[src/rtl/bdc_pkg.sv]
// Shared definitions for the HCS08 BDC command sequencer: host op codes, BDC command bytes and
// the kinds of byte-level step the sequencer hands to bdm.
package bdc_pkg;

   localparam logic [2:0] OP_BACKGROUND    = 3'd0;
   localparam logic [2:0] OP_GO            = 3'd1;
   localparam logic [2:0] OP_READ_STATUS   = 3'd2;
   localparam logic [2:0] OP_WRITE_CONTROL = 3'd3;
   localparam logic [2:0] OP_READ_BYTE     = 3'd4;
   localparam logic [2:0] OP_WRITE_BYTE    = 3'd5;

   localparam logic [7:0] CMD_BACKGROUND    = 8'h90;
   localparam logic [7:0] CMD_GO            = 8'h08;
   localparam logic [7:0] CMD_READ_STATUS   = 8'hE4;
   localparam logic [7:0] CMD_WRITE_CONTROL = 8'hC4;
   localparam logic [7:0] CMD_READ_BYTE     = 8'hE0;
   localparam logic [7:0] CMD_WRITE_BYTE    = 8'hC0;

   typedef enum logic [1:0] {
      KindW,
      KindD,
      KindR,
      KindEnd
   } step_kind_e;

endpackage

[src/rtl/bdc_step_rom.sv]
// Combinational step table: maps (op, step index) to the byte-level action and its data byte.
module bdc_step_rom
   import bdc_pkg::*;
#(
   parameter logic [7:0] DELAY_ARG = 8'd4
) (
   input  logic [2:0]  op,
   input  logic [2:0]  step,
   input  logic [15:0] addr,
   input  logic [7:0]  wdata,
   output logic [1:0]  kind,
   output logic [7:0]  data
);

   step_kind_e k;

   always_comb begin
      k    = KindEnd;
      data = 8'h00;
      case (op)
         OP_BACKGROUND, OP_GO: begin
            if (step == 3'd0) begin
               k    = KindW;
               data = (op == OP_GO) ? CMD_GO : CMD_BACKGROUND;
            end else if (step == 3'd1) begin
               k    = KindD;
               data = DELAY_ARG;
            end
         end
         OP_READ_STATUS: begin
            case (step)
               3'd0:    begin k = KindW; data = CMD_READ_STATUS; end
               3'd1:    begin k = KindD; data = DELAY_ARG; end
               3'd2:    k = KindR;
               default: ;
            endcase
         end
         OP_WRITE_CONTROL: begin
            case (step)
               3'd0:    begin k = KindW; data = CMD_WRITE_CONTROL; end
               3'd1:    begin k = KindW; data = wdata; end
               3'd2:    begin k = KindD; data = DELAY_ARG; end
               default: ;
            endcase
         end
         OP_READ_BYTE: begin
            case (step)
               3'd0:    begin k = KindW; data = CMD_READ_BYTE; end
               3'd1:    begin k = KindW; data = addr[15:8]; end
               3'd2:    begin k = KindW; data = addr[7:0]; end
               3'd3:    begin k = KindD; data = DELAY_ARG; end
               3'd4:    k = KindR;
               default: ;
            endcase
         end
         OP_WRITE_BYTE: begin
            case (step)
               3'd0:    begin k = KindW; data = CMD_WRITE_BYTE; end
               3'd1:    begin k = KindW; data = addr[15:8]; end
               3'd2:    begin k = KindW; data = addr[7:0]; end
               3'd3:    begin k = KindW; data = wdata; end
               3'd4:    begin k = KindD; data = DELAY_ARG; end
               default: ;
            endcase
         end
         default: ;
      endcase
   end

   assign kind = k;

endmodule

[src/rtl/bdc_cmd_sequencer.sv]
// Turns one host BDC command into a sequence of bdm write/delay/read strobes and returns a single
// response (read byte or error) per accepted command.
module bdc_cmd_sequencer
   import bdc_pkg::*;
#(
   parameter logic [7:0]  DELAY_ARG      = 8'd4,
   parameter int unsigned TIMEOUT_CYCLES = 1000000,
   parameter int unsigned TO_W           = 20
) (
   input  logic        clk,
   input  logic        rst,
   input  logic        cmd_valid,
   output logic        cmd_ready,
   input  logic [2:0]  cmd_op,
   input  logic [15:0] cmd_addr,
   input  logic [7:0]  cmd_wdata,
   output logic        resp_valid,
   output logic [7:0]  resp_data,
   output logic        resp_err,
   input  logic        bdm_ready,
   input  logic        bdm_valid,
   input  logic [7:0]  bdm_data_out,
   output logic        bdm_do_read,
   output logic        bdm_do_write,
   output logic        bdm_do_delay,
   output logic [7:0]  bdm_data_in
);

   typedef enum logic [2:0] {StIdle, StIssue, StLaunch, StWait, StResp} state_e;

   state_e          state;
   logic [2:0]      op;
   logic [15:0]     addr;
   logic [7:0]      wdata;
   logic [2:0]      step;
   logic [TO_W-1:0] to_cnt;
   logic [7:0]      rdata;
   logic            cur_read;
   logic [1:0]      rom_kind;
   logic [7:0]      rom_byte;
   logic            to_hit;

   // step already points past the outstanding step once it is launched, so in WAIT the ROM
   // tells us whether anything is left to issue.
   bdc_step_rom #(
      .DELAY_ARG(DELAY_ARG)
   ) u_rom (
      .op   (op),
      .step (step),
      .addr (addr),
      .wdata(wdata),
      .kind (rom_kind),
      .data (rom_byte)
   );

   assign to_hit = (to_cnt == TO_W'(TIMEOUT_CYCLES - 1));

   always_ff @(posedge clk) begin
      if (rst) begin
         state        <= StIdle;
         cmd_ready    <= 1'b1;
         op           <= 3'd0;
         addr         <= 16'h0000;
         wdata        <= 8'h00;
         step         <= 3'd0;
         to_cnt       <= '0;
         rdata        <= 8'h00;
         cur_read     <= 1'b0;
         resp_valid   <= 1'b0;
         resp_data    <= 8'h00;
         resp_err     <= 1'b0;
         bdm_do_read  <= 1'b0;
         bdm_do_write <= 1'b0;
         bdm_do_delay <= 1'b0;
         bdm_data_in  <= 8'h00;
      end else begin
         bdm_do_read  <= 1'b0;
         bdm_do_write <= 1'b0;
         bdm_do_delay <= 1'b0;
         resp_valid   <= 1'b0;
         case (state)
            StIdle: begin
               if (cmd_valid) begin
                  op        <= cmd_op;
                  addr      <= cmd_addr;
                  wdata     <= cmd_wdata;
                  step      <= 3'd0;
                  rdata     <= 8'h00;
                  to_cnt    <= '0;
                  cmd_ready <= 1'b0;
                  if (cmd_op > OP_WRITE_BYTE) begin
                     state      <= StResp;
                     resp_valid <= 1'b1;
                     resp_err   <= 1'b1;
                     resp_data  <= 8'h00;
                  end else begin
                     state <= StIssue;
                  end
               end
            end
            StIssue: begin
               if (bdm_ready) begin
                  bdm_do_write <= (rom_kind == KindW);
                  bdm_do_delay <= (rom_kind == KindD);
                  bdm_do_read  <= (rom_kind == KindR);
                  bdm_data_in  <= rom_byte;
                  cur_read     <= (rom_kind == KindR);
                  step         <= step + 3'd1;
                  state        <= StLaunch;
               end else if (to_hit) begin
                  state      <= StResp;
                  resp_valid <= 1'b1;
                  resp_err   <= 1'b1;
                  resp_data  <= 8'h00;
               end else begin
                  to_cnt <= to_cnt + TO_W'(1);
               end
            end
            StLaunch: state <= StWait;
            StWait: begin
               if (cur_read && bdm_valid) rdata <= bdm_data_out;
               if (bdm_ready) begin
                  if (rom_kind == KindEnd) begin
                     state      <= StResp;
                     resp_valid <= 1'b1;
                     resp_err   <= 1'b0;
                     resp_data  <= (cur_read && bdm_valid) ? bdm_data_out : rdata;
                  end else begin
                     to_cnt <= '0;
                     state  <= StIssue;
                  end
               end else if (to_hit) begin
                  state      <= StResp;
                  resp_valid <= 1'b1;
                  resp_err   <= 1'b1;
                  resp_data  <= 8'h00;
               end else begin
                  to_cnt <= to_cnt + TO_W'(1);
               end
            end
            StResp: begin
               state     <= StIdle;
               cmd_ready <= 1'b1;
            end
            default: state <= StIdle;
         endcase
      end
   end

endmodule

[config.mk]
export PLATFORM = ihp-sg13g2
export DESIGN_NAME = bdc_cmd_sequencer
export DESIGN_NICKNAME = d
export VERILOG_FILES = /design/src/rtl/bdc_pkg.sv /design/src/rtl/bdc_step_rom.sv /design/src/rtl/bdc_cmd_sequencer.sv
export SDC_FILE = /design/constraint.sdc
export NUM_CORES = 1
export LEC_CHECK = 0
export BUFFER_PORTS_ARGS = -buffer_cell sg13g2_buf_2
export CAP_MARGIN = 25
export CORE_UTILIZATION = 45
export DETAILED_ROUTE_END_ITERATION = 12
export HOLD_SLACK_MARGIN = 0.1
export PLACE_DENSITY_LB_ADDON = 0.15
export SETUP_SLACK_MARGIN = 0.5
export SYNTH_ARGS = -nofsm -noshare
export SYNTH_HDL_FRONTEND = slang
export SYNTH_SLANG_ARGS = --single-unit
[constraint.sdc]
create_clock -name clk -period 3.5 [get_ports clk]
set_input_delay 0.7 -clock clk [delete_from_list [all_inputs] [get_ports clk]]
set_output_delay 0.7 -clock clk [all_outputs]
set_load 0.03 [all_outputs]
==> run_results.csv, run 1 <==
group,metric,value,unit
floorplanning,dieArea,0.02939,mm^2
pwr,power_leakage,544.2,nW
detailed_routing,metal2Wirelength,8622,um
finish,drive_gt1_frac,0.1268,
detailed_routing,vias,4036,
pwr,ir_worst_vdd,0.005883,V
pwr,internal-power,1.814,mW
synthesis,ys_types,37,
setup_path,crit_fanout,8,
finish,diodes,0,
synthesis,syn-cell-area,0.008375,mm^2
detailed_routing,ant_nets,0,
timing,drv_fanout,1,
clock_tree,insertion_delay,340,ps
floorplanning,taps,0,
timing,rsz0062_at_grt,"false",
timing,drv_slew,0,
pwr,p_seq_frac,0.612,
min_path,hold_class,"reg -> reg",
finish,final_nets,732,
clock_tree,cts_inserted_buffers,17,
detailed_routing,drt_iter0_drc,241,
detailed_routing,post_drt_wl_per_cell,21.90,um
clock_tree,cts_tree,"built",
clock_tree,clkSinkCount,84,
run_status,outcome,"finished with violations",
floorplanning,die_w,171.4,um
timing,setup_viol,0,
min_path,hold_path_depth,2,
floorplanning,fp.coreArea,0.01797,mm^2
pwr,p_total,2.275,mW
synthesis,syn_avg_cell_area,15.65,um^2
clock_tree,post-cts-setup-buffer-count,0,
pwr,p_clk_frac,0.274,
clock_tree,cts_resized,0,
global_route,grt_pass1_wl,25130,um
run_status,violations,"fanout limit",
setup_path,cp-end-kind,"flip-flop",
global_route,grt_pass1_vias,4078,
timing,final_hold_viol_count,0,
clock_tree,cts_max_level,4,
setup_path,critical_path_required,3710,ps
global_route,grt_overflow_total,0,
floorplanning,die_h,171.4,um
detailed_routing,wl,15380,um
pwr,p_sw,0.4605,mW
detailed_routing,route.metal3.wl,6274,um
setup_path,rr_worst_depth,8,
clock_tree,cts_root_buf,"buf_4",
clock_tree,clock_tree.buffer_depth,2,
synthesis,synthCells,535,
floorplanning,io_pins,62,
setup_path,crit_arrival,2050,ps
synthesis,ys_seq_area_frac,0.4914,
synthesis,yosys_warnings,1,
global_route,track_usage,0.07417,
setup_path,startpoint_type,"flip-flop",
placement,portBuffers,61,
floorplanning,floorplan.initialDensity,0.4660,
global_route,grt_max_degree,17,
finish,final_util,0.5415,
timing,period_share,0.5268,
timing,fin_skew,11.05,ps
timing,relSlewSlack,0.8254,
synthesis,synth_top_flop_cell,"dfrbpq_1",
timing,tightest_slew,437.7,ps
clock_tree,cts_hold_buf,0,
detailed_routing,drc,0,
timing,period_needed,1844,ps
detailed_routing,viasPerCell,5.749,
placement,hpwl,11950,um
global_route,antenna_found_initial,0,
floorplanning,rows,35,
run,cap_violations,0,
pwr,netSwitchingFraction,0.2024,
pwr,p_per_area,233.7,mW/mm^2
clock_tree,clk_pin_slew,40,ps
synthesis,synth-seq-cells,84,
setup_path,path_class,"reg -> reg",
timing,finalSetupTns,0,ps
pwr,p_comb_frac,0.114,
finish,area_delta_synth_final,16.20,%
placement,place_congestion,0.4974,
timing,clock.fmax,542.3,MHz
detailed_routing,firstDrtPassIters,4,
detailed_routing,metal4_wirelength,479,um
path summary, 6_finish.rpt:
check | from | to | slack, ps
max | op[1] | to_cnt[12] | 1660
min | to_cnt[2] | to_cnt[2] | 290
max reg2reg | op[1] | to_cnt[12] | 1660
min reg2reg | to_cnt[2] | to_cnt[2] | 290
state kept, by name, indices dropped and copies added (netlist names), 3 cells and up:
name         flops
state            3
wdata            8
step             3
resp_data        8
rdata            8
bdm_data_in      8
addr            16
to_cnt          20
op               3
per-layer routing:
metal / up-vias / GRT usage / share of wire
Metal5: - / 0 / 0
Metal4: 0 / 0.001553 / 0.031
Metal3: 115 / 0.1077 / 0.41
Metal2: 1790 / 0.1972 / 0.56
Metal1: 2131 / - / -
cells by family after synthesis:
family | share of synthesized area
compound gates | 0.1418
xor+xnor | 0.01040
mux | 0.02600
other cells | 0.0008666
flops | 0.4914
simple gates | 0.2494
buf+inv | 0.08016
area by class of cell:
| type | count | area, um^2 |
|---|---|---|
| fillers | 1074 | 8239 |
| flip-flops and latches | 84 | 4115 |
| multi-input cells | 380 | 3582 |
| repair buffers | 98 | 821.9 |
| tie cells | 84 | 609.6 |
| clock buffers | 17 | 391.9 |
| inverters | 27 | 147.0 |
| clock inverters | 12 | 65.32 |
cell usage after synthesis (8+ instances only):
master | n | area, um^2
nor2b_1 | 12 | 108.9
nand2_1 | 92 | 667.7
nand2b_1 | 9 | 81.65
o21ai_1 | 35 | 317.5
nor2_1 | 35 | 254.0
nand4_1 | 12 | 130.6
and2_1 | 9 | 81.65
buf_1 | 23 | 166.9
nand3_1 | 29 | 263.1
a22oi_1 | 15 | 162.7
inv_1 | 27 | 147.0
a21oi_1 | 61 | 553.4
or3_1 | 8 | 101.6
mux2_1 | 12 | 217.7
nor3_1 | 8 | 72.58
dfrbpq_1 | 84 | 4115
per-stage QoR:
step | hold WS, ps | area (um^2) | setup WS (ps) | instances
2_1_floorplan | 263.2 | 8978 | 1823 | 618
3_3_place_gp | 276.7 | 9275 | 1549 | 673
3_5_place_dp | 282.4 | 9275 | 1463 | 673
4_1_cts | 292.3 | 9732 | 1689 | 702
5_1_grt | 310.6 | 9732 | 1480 | 702
6_report | 294.0 | 9732 | 1656 | 702
critical path, stage by stage (launching register included):
cell and delay [ps]:
dfrbpq_1 210, buf_1 170, nor2b_2 210, a22oi_1 140, nand3_1 140, buf_1 190, nand4_1 350, or3_1 210
a21oi_1 80
power groups by stage:
stage	registers, mW	clock network (mW)	logic, mW
after floorplan	1.41	0	0.189
after CTS	1.39	0.640	0.259
after global routing	1.40	0.684	0.292
after detailed placement	1.41	0	0.258
after global placement	1.41	0	0.254
final	1.39	0.623	0.260
cells in the final DEF, fill, tap and decap left out, drive strengths merged, types with 6 or more instances in the layout:
master	netlist	final
or3	8	8
o21ai	35	35
tiehi	1	84
a21oi	61	61
nand2b	10	10
nor4	6	6
a221oi	7	7
nand3	29	29
nor2b	14	14
buf	43	115
a22oi	15	15
nand4	12	12
mux2	12	12
nor2	37	37
nand2	94	94
inv	27	39
dfrbpq	84	84
nor3	10	10
and2	9	9
No activity file was read; power rests on OpenSTA's default activity.
==> inputs of run 2 (changes only) <==
==> constraint.sdc (replaced) <==
create_clock -name clk -period 1.88 [get_ports clk]
set_input_delay 0.376 -clock clk [delete_from_list [all_inputs] [get_ports clk]]
set_output_delay 0.376 -clock clk [all_outputs]
set_load 0.03 [all_outputs]
==> run 2 against run 1 <==
Net effect:
- the flow still finishes with violations (fanout limit)
- cell area up 3.5%
- cell count up 4.0%
- register-to-register slack worse by 1100 ps
- clock skew about the same
- combinational power up 95%
==> run_results.csv, run 2 (synthesized netlist as in run 1, its figures left out) <==
group,metric,value,unit
setup_path,crit_chain,"and3_2 -> buf_2 -> and4_2 -> nand3b_1 -> buf_1 -> nand3_1 -> a21o_2 -> o21ai_1",
clock_tree,cts_max_level,4,
setup_path,slowest_stage,"dfrbpq_2",
floorplanning,taps,0,
setup_path,path_delay_family,"simple AND/OR/NAND/NOR gates",
setup_path,path_buf_inv,2,
finish,largest_reg_flops,20,
global_route,grt_overflow_total,0,
detailed_routing,vias,4063,
setup_path,slowest_delay,190,ps
detailed_routing,viasPerCell,5.566,
finish,instances_no_fill,730,
placement,place_congestion,0.4901,
timing,relSlewSlack,0.8901,
global_route,track_usage,0.07663,
clock_tree,cts_tree,"built",
global_route,grt_pass1_wl,25800,um
setup_path,cp-end-kind,"flip-flop",
clock_tree,insertion_delay,340,ps
finish,diodes,0,
floorplanning,floorplan.initialDensity,0.4660,
placement,dp.cells,677,
timing,tightest_slew,275.5,ps
detailed_routing,post_drt_wl_per_cell,22.22,um
floorplanning,dieArea,0.02939,mm^2
detailed_routing,drc,0,
finish,drive_gt1_frac,0.1726,
pwr,p_per_area,423.0,mW/mm^2
floorplanning,die_h,171.4,um
setup_path,path_class,"reg -> reg",
finish,final_nets,760,
placement,place_area,0.009304,mm^2
finish,top_register,"to_cnt",
pwr,p_total,4.261,mW
global_route,antenna_found_initial,0,
timing,fin_skew,11.44,ps
timing,drv_slew,0,
timing,rsz0062_at_grt,"true",
setup_path,crit_arrival,1570,ps
timing,finalSetupTns,0,ps
setup_path,crit_fanout,8,
timing,period_share,0.7178,
clock_tree,cts_root_buf,"buf_4",
placement,preCtsSetupSlack,258.2,ps
clock_tree,cts_hold_buf,0,
timing,fin_hold_ws,202.8,ps
run_status,violations,"fanout limit",
clock_tree,cts_inserted_buffers,17,
detailed_routing,wl,16220,um
clock_tree,clkSinkCount,84,
run,cap_violations,0,
run_status,outcome,"finished with violations",
finish,layout_common_cells,"nand2_1, tiehi, dfrbpq_1",
timing,final_hold_viol_count,0,
finish,area_delta_synth_final,20.26,%
finish,largestRegisters,"to_cnt: 20 flops, addr: 16 flops",
min_path,hold_class,"in -> reg",
global_route,grt_pass1_vias,4154,
setup_path,startpoint_type,"flip-flop",
finish,final_common_cell,"nand2_1",
setup_path,critical_path_required,2100,ps
timing,period_needed,1350,ps
finish,final_area,0.01007,mm^2
pwr,ir_worst_vdd,0.007860,V
floorplanning,rows,35,
detailed_routing,drt_iter0_drc,260,
clock_tree,clock_tree.buffer_depth,2,
clock_tree,clk_pin_slew,40,ps
finish,final_util,0.5604,
floorplanning,fp.coreArea,0.01797,mm^2
timing,worst_slack,530.4,ps
global_route,grt_max_degree,17,
placement,hpwl,12290,um
pwr,power_leakage,531.5,nW
timing,clock.fmax,741.0,MHz
timing,drv_fanout,1,
floorplanning,io_pins,62,
detailed_routing,firstDrtPassIters,4,
floorplanning,die_w,171.4,um
placement,portBuffers,61,
detailed_routing,ant_nets,0,
timing,setup_viol,0,
## run 2: cell count changes in the layout (fill, tap and decap cells not counted), sizes merged
cell	delta
buf	+28
## run 2: cell type report
class | count | area (um^2)
fill | 1029 | 7900
sequential | 84 | 4130
multi-input combinational | 380 | 3611
timing repair buffer | 126 | 1116
tie | 84 | 609.6
clock buffer | 17 | 391.9
inverter | 27 | 148.8
clock inverter | 12 | 65.32
## run 2: worst paths after layout
path                      from            to  slack [ps]  depth (start not counted)
setup reg to reg     to_cnt[0]  resp_data[0]         530                          8
hold reg to reg   resp_data[6]  resp_data[6]         300                          2
setup / recovery     to_cnt[0]  resp_data[0]         530                          8
hold / removal     cmd_addr[1]       addr[1]         200                          3
## run 2: per-layer routing
metal	wire length (um)	track usage	vias up
Metal1	-	-	2186
Metal2	9245	0.2036	1797
Metal3	6541	0.1111	78
Metal4	416	0.002019	2
Metal5	13	0	-
## run 2: worst reg2reg max path: stages, from the launching register on
cell and delay [ps]:
dfrbpq_2 190, and3_2 160, buf_2 100, and4_2 190
nand3b_1 160, buf_1 110, nand3_1 70, a21o_2 190
o21ai_1 70
## run 2: timing repair
action / 4_1_cts / 5_1_grt
setup buffers: 13 / 11
gates resized for setup: 10 / 30
cloned: 0 / 0
endpoints found under the setup margin: 48 / 60
pin swaps: 6 / 16
## run 2: where the power goes
| group | total (mW) | internal (mW) | switching (mW) |
|---|---|---|---|
| clock network | 1.15 | 0.661 | 0.492 |
| logic | 0.507 | 0.188 | 0.319 |
| registers | 2.60 | 2.55 | 0.0473 |
==> inputs of run 3 (changes only) <==
==> constraint.sdc (replaced) <==
create_clock -name clk -period 1.39 [get_ports clk]
set_input_delay 0.278 -clock clk [delete_from_list [all_inputs] [get_ports clk]]
set_output_delay 0.278 -clock clk [all_outputs]
set_load 0.03 [all_outputs]
==> run 3 against run 2 <==
Net effect:
- sequential power is 36% higher
- via count rose by 14%
- register-to-register slack worse by 390 ps
- combinational power rose to 2.7 times the previous value
- global-route usage rose by 0.85 points
- the flow still finishes with violations (fanout limit)
- flip-flop and latch count unchanged
- cell area is 26% higher
- cell count grew 15%
- fmax rose by 8.3%
- clock skew down 3.8 ps
- die area is the same
==> run_results.csv, run 3 (synthesized netlist as in run 1, its figures left out) <==
group,metric,value,unit
global_route,grt_max_degree,17,
detailed_routing,viasPerCell,5.519,
global_route,grt_overflow_total,0,
detailed_routing,wl,18670,um
timing,rsz0062_at_grt,"true",
detailed_routing,ant_nets,0,
setup_path,critical_path_required,1590,ps
floorplanning,dieArea,0.02939,mm^2
clock_tree,clock_tree.buffer_depth,2,
setup_path,r2r_start,"state[1]",
finish,fillers,812,
global_route,track_usage,0.08516,
finish,area_delta_synth_final,51.52,%
run_status,outcome,"finished with violations",
floorplanning,rows,35,
setup_path,path_buf_inv,2,
timing,period_share,0.8969,
finish,largestRegisters,"to_cnt: 20 flops, addr: 16 flops",
setup_path,crit_chain,"nor2b_2 -> nand2b_1 -> a21oi_2 -> buf_8 -> buf_1 -> nand4_1 -> xor2_1 -> nor2_1",
placement,portBuffers,61,
setup_path,cp-end-kind,"flip-flop",
setup_path,crit_fanout,8,
floorplanning,taps,0,
timing,clock.fmax,802.2,MHz
floorplanning,fp.coreArea,0.01797,mm^2
setup_path,path_delay_family,"simple AND/OR/NAND/NOR gates",
clock_tree,cts_inserted_buffers,17,
setup_path,timing.rr.end,"to_cnt[9]",
finish,final_nets,864,
finish,drive_gt1_frac,0.3477,
timing,period_needed,1247,ps
setup_path,cp-startpoint,"state[1]",
clock_tree,cts_max_level,4,
floorplanning,floorplan.initialDensity,0.4660,
setup_path,crit_arrival,1450,ps
timing,setup_viol,0,
min_path,worst_hold_startpoint,"cmd_wdata[0]",
run,cap_violations,0,
placement,place_congestion,0.4837,
detailed_routing,drc,0,
timing,worst_slack,143.4,ps
clock_tree,insertion_delay,340,ps
floorplanning,io_pins,62,
clock_tree,cts_root_buf,"buf_4",
placement,hpwl,12260,um
clock_tree,cts_tree,"built",
floorplanning,die_w,171.4,um
detailed_routing,post_drt_wl_per_cell,22.31,um
timing,tightest_slew,239.6,ps
detailed_routing,vias,4619,
min_path,hold_class,"in -> reg",
finish,diodes,0,
setup_path,slowest_stage,"dfrbpq_2",
finish,final_util,0.7061,
pwr,power_leakage,444.4,nW
clock_tree,clkSinkCount,84,
setup_path,path_class,"reg -> reg",
timing,drv_fanout,1,
setup_path,cp.depth,8,
global_route,antenna_found_initial,0,
timing,drv_slew,0,
timing,final_hold_viol_count,0,
global_route,grt_pass1_vias,4599,
floorplanning,die_h,171.4,um
pwr,ir_worst_vdd,0.006678,V
detailed_routing,drt_iter0_drc,261,
timing,relSlewSlack,0.9044,
detailed_routing,firstDrtPassIters,5,
pwr,p_total,6.493,mW
setup_path,r2r_setup_slack,140,ps
timing,fin_skew,7.589,ps
setup_path,rr_worst_depth,8,
setup_path,slowest_delay,250,ps
finish,seqCellArea,0.004180,mm^2
setup_path,crit_end,"to_cnt[9]",
timing,finalSetupTns,0,ps
finish,final_common_cell,"buf_1",
setup_path,startpoint_type,"flip-flop",
global_route,grt_pass1_wl,28880,um
clock_tree,clk_pin_slew,40,ps
placement,preCtsSetupSlack,-13.81,ps
finish,largest_reg_flops,20,
finish,layout_common_cells,"buf_1, tiehi, buf_8",
finish,multi_input_area,0.004044,mm^2
run_status,violations,"fanout limit",
pwr,p_per_area,511.7,mW/mm^2
finish,top_register,"to_cnt",
## run 3: cell count changes in the layout (fill, tap and decap cells not counted), sizes merged
cell         change
buf             +86
dlygate4sd3     +21
## run 3: cell type report
| type | instances | area share |
|---|---|---|
| Clock buffer | 20 | 0.03260 |
| Multi-Input combinational cell | 380 | 0.3187 |
| Timing Repair Buffer | 230 | 0.2535 |
| Inverter | 27 | 0.01258 |
| Tie cell | 84 | 0.04804 |
| Clock inverter | 12 | 0.005147 |
| Sequential cell | 84 | 0.3294 |
## run 3: metal layers
layer | routed length (um) | part of all wire | vias to the layer above | global-route usage
Metal5 | 0 | 0 | - | 0
Metal4 | 1012 | 0.054 | 0 | 0.005435
Metal3 | 7079 | 0.38 | 167 | 0.1233
Metal2 | 10580 | 0.57 | 2052 | 0.2233
Metal1 | - | - | 2400 | -
## run 3: how the worst min path moves through the flow
stage,endpoint,slack (ps),depth (start not counted)
finish,wdata[0],120,3
global route,wdata[2],100,3
CTS,addr[10],100,3
detailed placement,to_cnt[2],280,2
global placement,resp_err,280,2
floorplan,to_cnt[2],260,2
## run 3: repair_timing
item	in CTS	in global routing
endpoints found under the setup margin	105	105
setup buffers	68	17
pin swaps	81	38
hold buffers	1	20
gates resized for setup	206	52
gates cloned	0	0
endpoints found under the hold margin	1	20
## run 3: power by group
part | internal, mW | switching [mW]
Sequential | 3.46 | 0.0707
Clock | 0.918 | 0.672
Combinational | 0.754 | 0.613
## run 3: metrics by stage
| stage | hold slack [ps] | area, um^2 | instances |
|---|---|---|---|
| after floorplan | 263.4 | 9301 | 618 |
| after global placement | 281.3 | 9593 | 699 |
| after detailed placement | 281.5 | 9593 | 699 |
| after CTS | 100.2 | 11790 | 800 |
| after global routing | 100.3 | 12690 | 837 |
| final | 123.3 | 12690 | 837 |
## run 3: worst min-delay path, cell delays in order
cell	delay (ps)
buf_2	60
nand2_2	40
a21oi_2	40
